==> src/rtl/frame_loader.sv <==
// Writer side of the cube display path: assembles a header + 64-row byte stream in a shadow
// buffer and commits it atomically to frame_cube_flat, pulsing sync on the first visible cycle.
module frame_loader #(
    parameter logic [7:0]  HEADER  = 8'hA5,
    parameter int unsigned TO_W    = 20,
    parameter int unsigned TIMEOUT = 500000
) (
    input  logic         clk,
    input  logic         rst_n,
    input  logic [7:0]   in_data,
    input  logic         in_valid,
    output logic         in_ready,
    output logic [511:0] frame_cube_flat,
    output logic         sync,
    output logic         busy,
    output logic         frame_err,
    output logic [7:0]   frame_count
);

    typedef enum logic [1:0] {
        ST_IDLE   = 2'd0,
        ST_LOAD   = 2'd1,
        ST_COMMIT = 2'd2
    } state_t;

    // Abort fires on the idle edge that would take the counter to TIMEOUT.
    localparam logic [TO_W-1:0] TO_LAST = TO_W'(TIMEOUT - 1);

    state_t            r_state;
    logic [511:0]      r_shadow;
    logic [511:0]      r_frame;
    logic [5:0]        r_row;
    logic [TO_W-1:0]   r_to_cnt;
    logic              r_sync;
    logic              r_err;
    logic [7:0]        r_count;
    logic              w_accept;

    assign in_ready        = (r_state != ST_COMMIT);
    assign busy            = (r_state == ST_LOAD) || (r_state == ST_COMMIT);
    assign w_accept        = in_valid && in_ready;
    assign frame_cube_flat = r_frame;
    assign sync            = r_sync;
    assign frame_err       = r_err;
    assign frame_count     = r_count;

    always_ff @(posedge clk or negedge rst_n) begin
        if (!rst_n) begin
            r_state  <= ST_IDLE;
            r_shadow <= '0;
            r_frame  <= '0;
            r_row    <= '0;
            r_to_cnt <= '0;
            r_sync   <= 1'b0;
            r_err    <= 1'b0;
            r_count  <= '0;
        end else begin
            r_sync <= 1'b0;
            r_err  <= 1'b0;
            case (r_state)
                ST_IDLE: begin
                    if (w_accept && (in_data == HEADER)) begin
                        r_state  <= ST_LOAD;
                        r_row    <= '0;
                        r_to_cnt <= '0;
                    end
                end
                ST_LOAD: begin
                    if (w_accept) begin
                        // A HEADER-valued byte here is row data, not a restart.
                        r_shadow[{r_row, 3'b000} +: 8] <= in_data;
                        r_row    <= r_row + 6'd1;
                        r_to_cnt <= '0;
                        if (r_row == 6'd63) begin
                            r_state <= ST_COMMIT;
                        end
                    end else if (r_to_cnt == TO_LAST) begin
                        r_state  <= ST_IDLE;
                        r_err    <= 1'b1;
                        r_to_cnt <= '0;
                    end else begin
                        r_to_cnt <= r_to_cnt + TO_W'(1);
                    end
                end
                ST_COMMIT: begin
                    r_frame <= r_shadow;
                    r_sync  <= 1'b1;
                    r_count <= r_count + 8'd1;
                    r_state <= ST_IDLE;
                end
                default: begin
                    r_state <= ST_IDLE;
                end
            endcase
        end
    end

endmodule
==> config.mk <==
export PLATFORM = asap7
export DESIGN_NAME = frame_loader
export DESIGN_NICKNAME = d
export VERILOG_FILES = /design/src/rtl/frame_loader.sv
export SDC_FILE = /design/constraint.sdc
export NUM_CORES = 2
export LEC_CHECK = 0
export ABC_CLOCK_PERIOD_IN_PS = 310
export BUFFER_PORTS_ARGS = -buffer_cell BUFx3_ASAP7_75t_R
export CAP_MARGIN = 0
export CORE_ASPECT_RATIO = 1.2
export CORE_MARGIN = 1.5
export CORE_UTILIZATION = 60
export CORNER = BC
export DETAILED_ROUTE_END_ITERATION = 7
export HOLD_SLACK_MARGIN = 15.0
export PLACE_DENSITY = 0.83
export SYNTH_ARGS = -nofsm -noshare
export SYNTH_HDL_FRONTEND = slang
export SYNTH_SLANG_ARGS = --single-unit
==> constraint.sdc <==
# times in ps, capacitances in fF
create_clock -name clk -period 310 [get_ports clk]
set_clock_uncertainty 10 [all_clocks]
set_input_delay 93 -clock clk [delete_from_list [all_inputs] [get_ports clk]]
set_output_delay 93 -clock clk [all_outputs]
set_load 2 [all_outputs]
---- After elaboration in Yosys (flattened, before gate mapping) ----
Index checks and enable logic that the tools add are counted.
Widths: inputs -> output; s select.
word-level totals
  register bits ........................... 1,062
  bits in latches ......................... 0
  RAM bits ................................ 0
  memory bits (read-only) ................. 0
  output and inout port bits .............. 524
  word-level logic and storage cells ...... 50
  memories ................................ 0
cells by class
  $add $sub $neg .......................... 4
  $mul .................................... 0
  div/mod/pow operators ................... 0
  magnitude comparators ................... 0
  equality and inequality tests ........... 10
  shifts and indexed selects .............. 2
  muxes and demuxes ....................... 17
  bitwise operators ....................... 0
  reduce and logical (&&, ||, !) cells .... 9
operators by type and width
  kind                      number
  $bwmux 512                1
  $shift 8x11->512 const A  1
  $shiftx 8x11->512         1
  $mux 20                   3
  $pmux 20 s2               1
  $add 20x1->20 const B     1
  $eq 20x19->1 const B      1
  $mux 6                    2
  $pmux 6 s2                1
  $neg 9->11                1
  $add 8x1->8 const B       1
  $eq 8x8->1 const B        1
  $mux 2                    4
  $add 6x1->6 const B       1
  $eq 6x6->1 const B        1
  $ne 2x2->1 const B        3
  $ne 3x2->1 const B        2
  $reduce_and 3->1          2
  $mux 1                    4
  $pmux 2 s2                1
  $reduce_and 2->1          2
  $eq 2x1->1 const B        1
  $eq 2x2->1 const B        1
  $logic_and 1x1->1         2
  3 further kinds           3

---- Logic depth before layout (Yosys ltp) ----
  depth after elaboration ................. 5
  depth in mapped cells ................... 10
  depth with buffers taken out ............ 6

---- Worst setup path after synthesis ----
No wires, ideal clock.
  path kind ............................... input to register
  start point ............................. input in_valid
  end point ............................... register r_shadow[111]
  arrival ................................. 254.0 ps
  data required time ...................... 285.3 ps
  setup slack ............................. 31.3 ps
  stages .................................. 8
  cell sequence ........................... INVx1 -> OR4x1 -> BUFx2 -> OR3x1 -> BUFx2 -> BUFx2 -> NAND2x1 -> OA21x2
on the way
  word-level cells in the longest chain between the ends .. 2
RTL lines
  what                            RTL line  RTL
  start: declaration              11        input logic in_valid,
  $logic_and 1x1->1               41        assign w_accept = in_valid && in_ready;
  $reduce_and 2->1 (no line)      n/a
  end signal: indexed assignment  71        r_shadow[{r_row, 3'b000} +: 8] <= in_data;
  end: declaration                30        logic [511:0] r_shadow;
No other way between the ends.
A chain may end at the register's enable or synchronous reset.

---- Worst setup path in the final report ----
  start point ............................. register r_state[0]
  end point ............................... output busy
on the way
  word-level cells in the longest chain between the ends .. 2
RTL lines
  what                                      RTL line  RTL
  start: declaration                        29        state_t r_state;
  start signal: assignment                  49        r_state <= ST_IDLE;
  start signal: assignment                  63        r_state <= ST_LOAD;
  start signal: assignment                  75        r_state <= ST_COMMIT;
  $eq 2x1->1 or $eq 2x2->1 (tied branches)  40        assign busy = (r_state == ST_LOAD) || (r_state == ST_COMMIT);
  $logic_or 1x1->1 *                        40
  end: declaration                          15        output logic busy,
Mark *: on every way between the ends. The rest lies on a longest branch, timed or not.

==> impl_metrics.csv <==
group,metric,value,unit
run_status,outcome,"finished clean",
synthesis,synthCells,4309,
layout,final_cell_mix,"1062 x DFFASRHQNx1, 1062 x TIEHIx1, 857 x NAND2x1, 857 x OA21x2, 678 x BUFx3",
critical_path,cp-endpoint,"busy",
pwr,power.switching,0.00329,W
global_routing,grtUsageTotal,14.4,%
global_routing,grt_pass1_wl,24.2,mm
synthesis,syn_area_per_cell,0.158,um^2
sta,setup_tns,0,ps
sta,grt_setup_unrepaired,"false",
place,gp_congestion,0.597,
pwr,power_frac_clock,36.2,%
sta,whs,29.6,ps
floorplan,die_h,39.9,um
pwr,intPower,0.00679,W
place,port_buffers,534,
clock_tree,clock_path_buffers,3,
critical_path,cp_max_fo,6,
detailed_routing,dr_total_vias,45600,
clock_tree,cts_root_buf,"BUFx8",
place,dp_cells,6132,
sta,max-slew-margin-rel,49.4,%
critical_path,rr_worst_depth,7,
floorplan,initial_core_util,60.3,%
critical_path,rr_endpoint,"r_shadow[179]$_DFFE_PN0P_",
sta,fin_crit,299,ps
critical_path,start_kind,"flip-flop",
critical_path,timing.rr.start,"r_row[0]$_DFFE_PN0P_",
critical_path,arrival,196,ps
layout,area_growth,17.7,%
global_routing,grt_pass1_vias,39400,
layout,drive_above_1_share,30.3,%
detailed_routing,dr.pass1.iters,4,
min_path,min_path_type,"reg -> reg",
pwr,p_leak,437,nW
critical_path,regToRegSetupSlack,13,ps
critical_path,required,207,ps
floorplan,die_x,33.7,um
layout,filler_cell_count,5456,
global_routing,grt_start_max_net_pins,77,
clock_tree,cts_inserted_buffers,50,
clock_tree,clk_pin_slew_worst_paths,17,ps
clock_tree,htreeDepth,2,
detailed_routing,wl_per_cell,2.66,um
floorplan,rows,136,
sta,hold_viol,0,
synthesis,netlist_area,679,um^2
pwr,peakVddDrop,0.00626,V
synthesis,synth-seq-cells,1062,
sta,clock.fmax,3340,MHz
detailed_routing,routed_wl,16.6,mm
pwr,cellPowerDensity,12600,mW/mm^2
floorplan,dieArea,0.00134,mm^2
synthesis,yosysWarnings,1,
synthesis,synth.distinct_cells,35,
detailed_routing,drc,0,
synthesis,yosysSeqAreaShare,59.3,%
flow_run,max-cap-violations,0,
detailed_routing,drt_iter0_markers,1215,
synthesis,synthArstFlopShare,100,%
floorplan,core_area,0.00113,mm^2
clock_tree,cts.sinks,1062,
floorplan,io_pins,535,
detailed_routing,avgViaCountPerCell,7.31,
synthesis,ys.flop_type,"DFFASRHQNx1",
layout,layout.nets,5864,
sta,finalMaxSlewViolations,0,
critical_path,end_kind,"output port",
clock_tree,cts_tree,"done",
place,hpwl,12.0,mm
critical_path,startpoint,"r_state[0]$_DFFE_PN0P_",
sta,setup_slack,10.7,ps
clock_tree,clk_latency,83,ps
place,pre_cts_slack,12.1,ps
pwr,power_frac_comb,18.1,%
pwr,swShare,32.6,%
sta,worst_pin_slew,162,ps
layout,stdcell_count,6236,
global_routing,gr-total-overflow,0,
sta,finalSetupViolCount,0,
critical_path,critPathKind,"reg -> out",
detailed_routing,ant_nets,0,
pwr,sequentialPowerShare,45.6,%
sta,fin_crit_sh,96.6,%
layout,antenna_cells,0,
-- final cells by class --
class,count,area [um^2],share of cell area [%]
clock buffers,73,19.9,2.49
clock inverters,21,2.04,0.256
inverters,572,25.1,3.14
multi-input cells,2368,225,28.2
flip-flops and latches,1062,403,50.4
well taps,341,9.94,1.24
tie cells,1062,46.5,5.82
repair buffers,737,67.9,8.50
-- metal layers --
layer | track usage (%) | wire length, um | up-vias
M1 | - | - | 15500
M2 | 33.3 | 5100 | 25500
M3 | 30.3 | 8320 | 4090
M4 | 4.51 | 2580 | 477
M5 | 2.96 | 597 | 4
M6 | 0 | 1 | 2
M7 | 0 | 0 | -
-- timing repair --
item                                    4_1_cts  5_1_grt
resized for setup                             8        0
hold buffers                                  4        0
endpoints found under the setup margin        1        0
hold endpoints to repair                     53        0
setup buffers                                 5        0
-- cell families (layout without fill, tap and decap cells) --
logic type	Yosys count	in the layout	share of synthesized area, %
buffers and inverters	878	1403	7.59
xor gates and xnor gates	14	14	0.335
DFF	1062	1062	59.3
and+or+nand+nor	1263	1263	16.5
other	1	1062	0.00644
AOI/OAI and AO/OA	1091	1091	16.3
-- registers in the layout, summed over array words and instances (netlist names) --
signal           count
frame_count          8
frame_cube_flat    512
frame_err            1
r_row                6
r_shadow           512
r_state              2
r_to_cnt            20
sync                 1
-- worst min-delay path by stage --
stage                                      to  cells after the start                       from
global placement    r_shadow[336]$_DFFE_PN0P_                      1  r_shadow[336]$_DFFE_PN0P_
floorplan           r_shadow[343]$_DFFE_PN0P_                      1  r_shadow[343]$_DFFE_PN0P_
CTS                  r_shadow[82]$_DFFE_PN0P_                      3                      rst_n
global route        r_shadow[198]$_DFFE_PN0P_                      4                 in_data[6]
detailed placement  r_shadow[336]$_DFFE_PN0P_                      1  r_shadow[336]$_DFFE_PN0P_
finish              r_shadow[336]$_DFFE_PN0P_                      1  r_shadow[336]$_DFFE_PN0P_
-- cell usage after synthesis, types with 4 or more instances --
library cell  instances  share of area, %
DFFASRHQNx1        1062                59
NAND2x1             859                11
OA21x2              857                13
INVx1               572               3.7
BUFx2               226               2.4
AO21x1              157               2.0
NOR2x1              137               1.8
OR3x1                67              0.86
AND2x2               60              0.77
AND3x1               60              0.77
BUFx3                45              0.58
AOI21x1              41              0.70
OR4x1                32              0.48
AND4x1               25              0.38
BUFx6f               20              0.43
OAI21x1              16              0.27
XNOR2x2              12              0.28
BUFx12f              10              0.39
OA211x2               9              0.15
OR2x2                 8              0.10
OR5x1                 7              0.12
AND5x1                5             0.086
BUFx4f                4             0.069
OAI22x1               4             0.086
-- critical path, stage by stage, from the launching register on --
cell         delay, ps
DFFASRHQNx1         49
BUFx3               22
NAND2x2             11
NAND2x1             12
BUFx3               17
-- power by group through the flow --
stage          Clock (W)  Sequential (W)  Combinational, W
6_report         0.00365         0.00460           0.00183
5_1_grt          0.00378         0.00461           0.00189
4_1_cts          0.00365         0.00460           0.00180
3_5_place_dp           0         0.00468           0.00179
3_3_place_gp           0         0.00468           0.00176
2_1_floorplan          0         0.00462           0.00141
-- stage by stage --
step	total power [W]	area, um^2	utilization [%]
3_3_place_gp	0.00645	776	68.9
5_1_grt	0.0103	799	70.9
2_1_floorplan	0.00603	725	-
3_5_place_dp	0.00648	776	68.9
4_1_cts	0.0100	799	70.9
6_report	0.0101	799	70.9
Power figures use the tool's default switching activity.
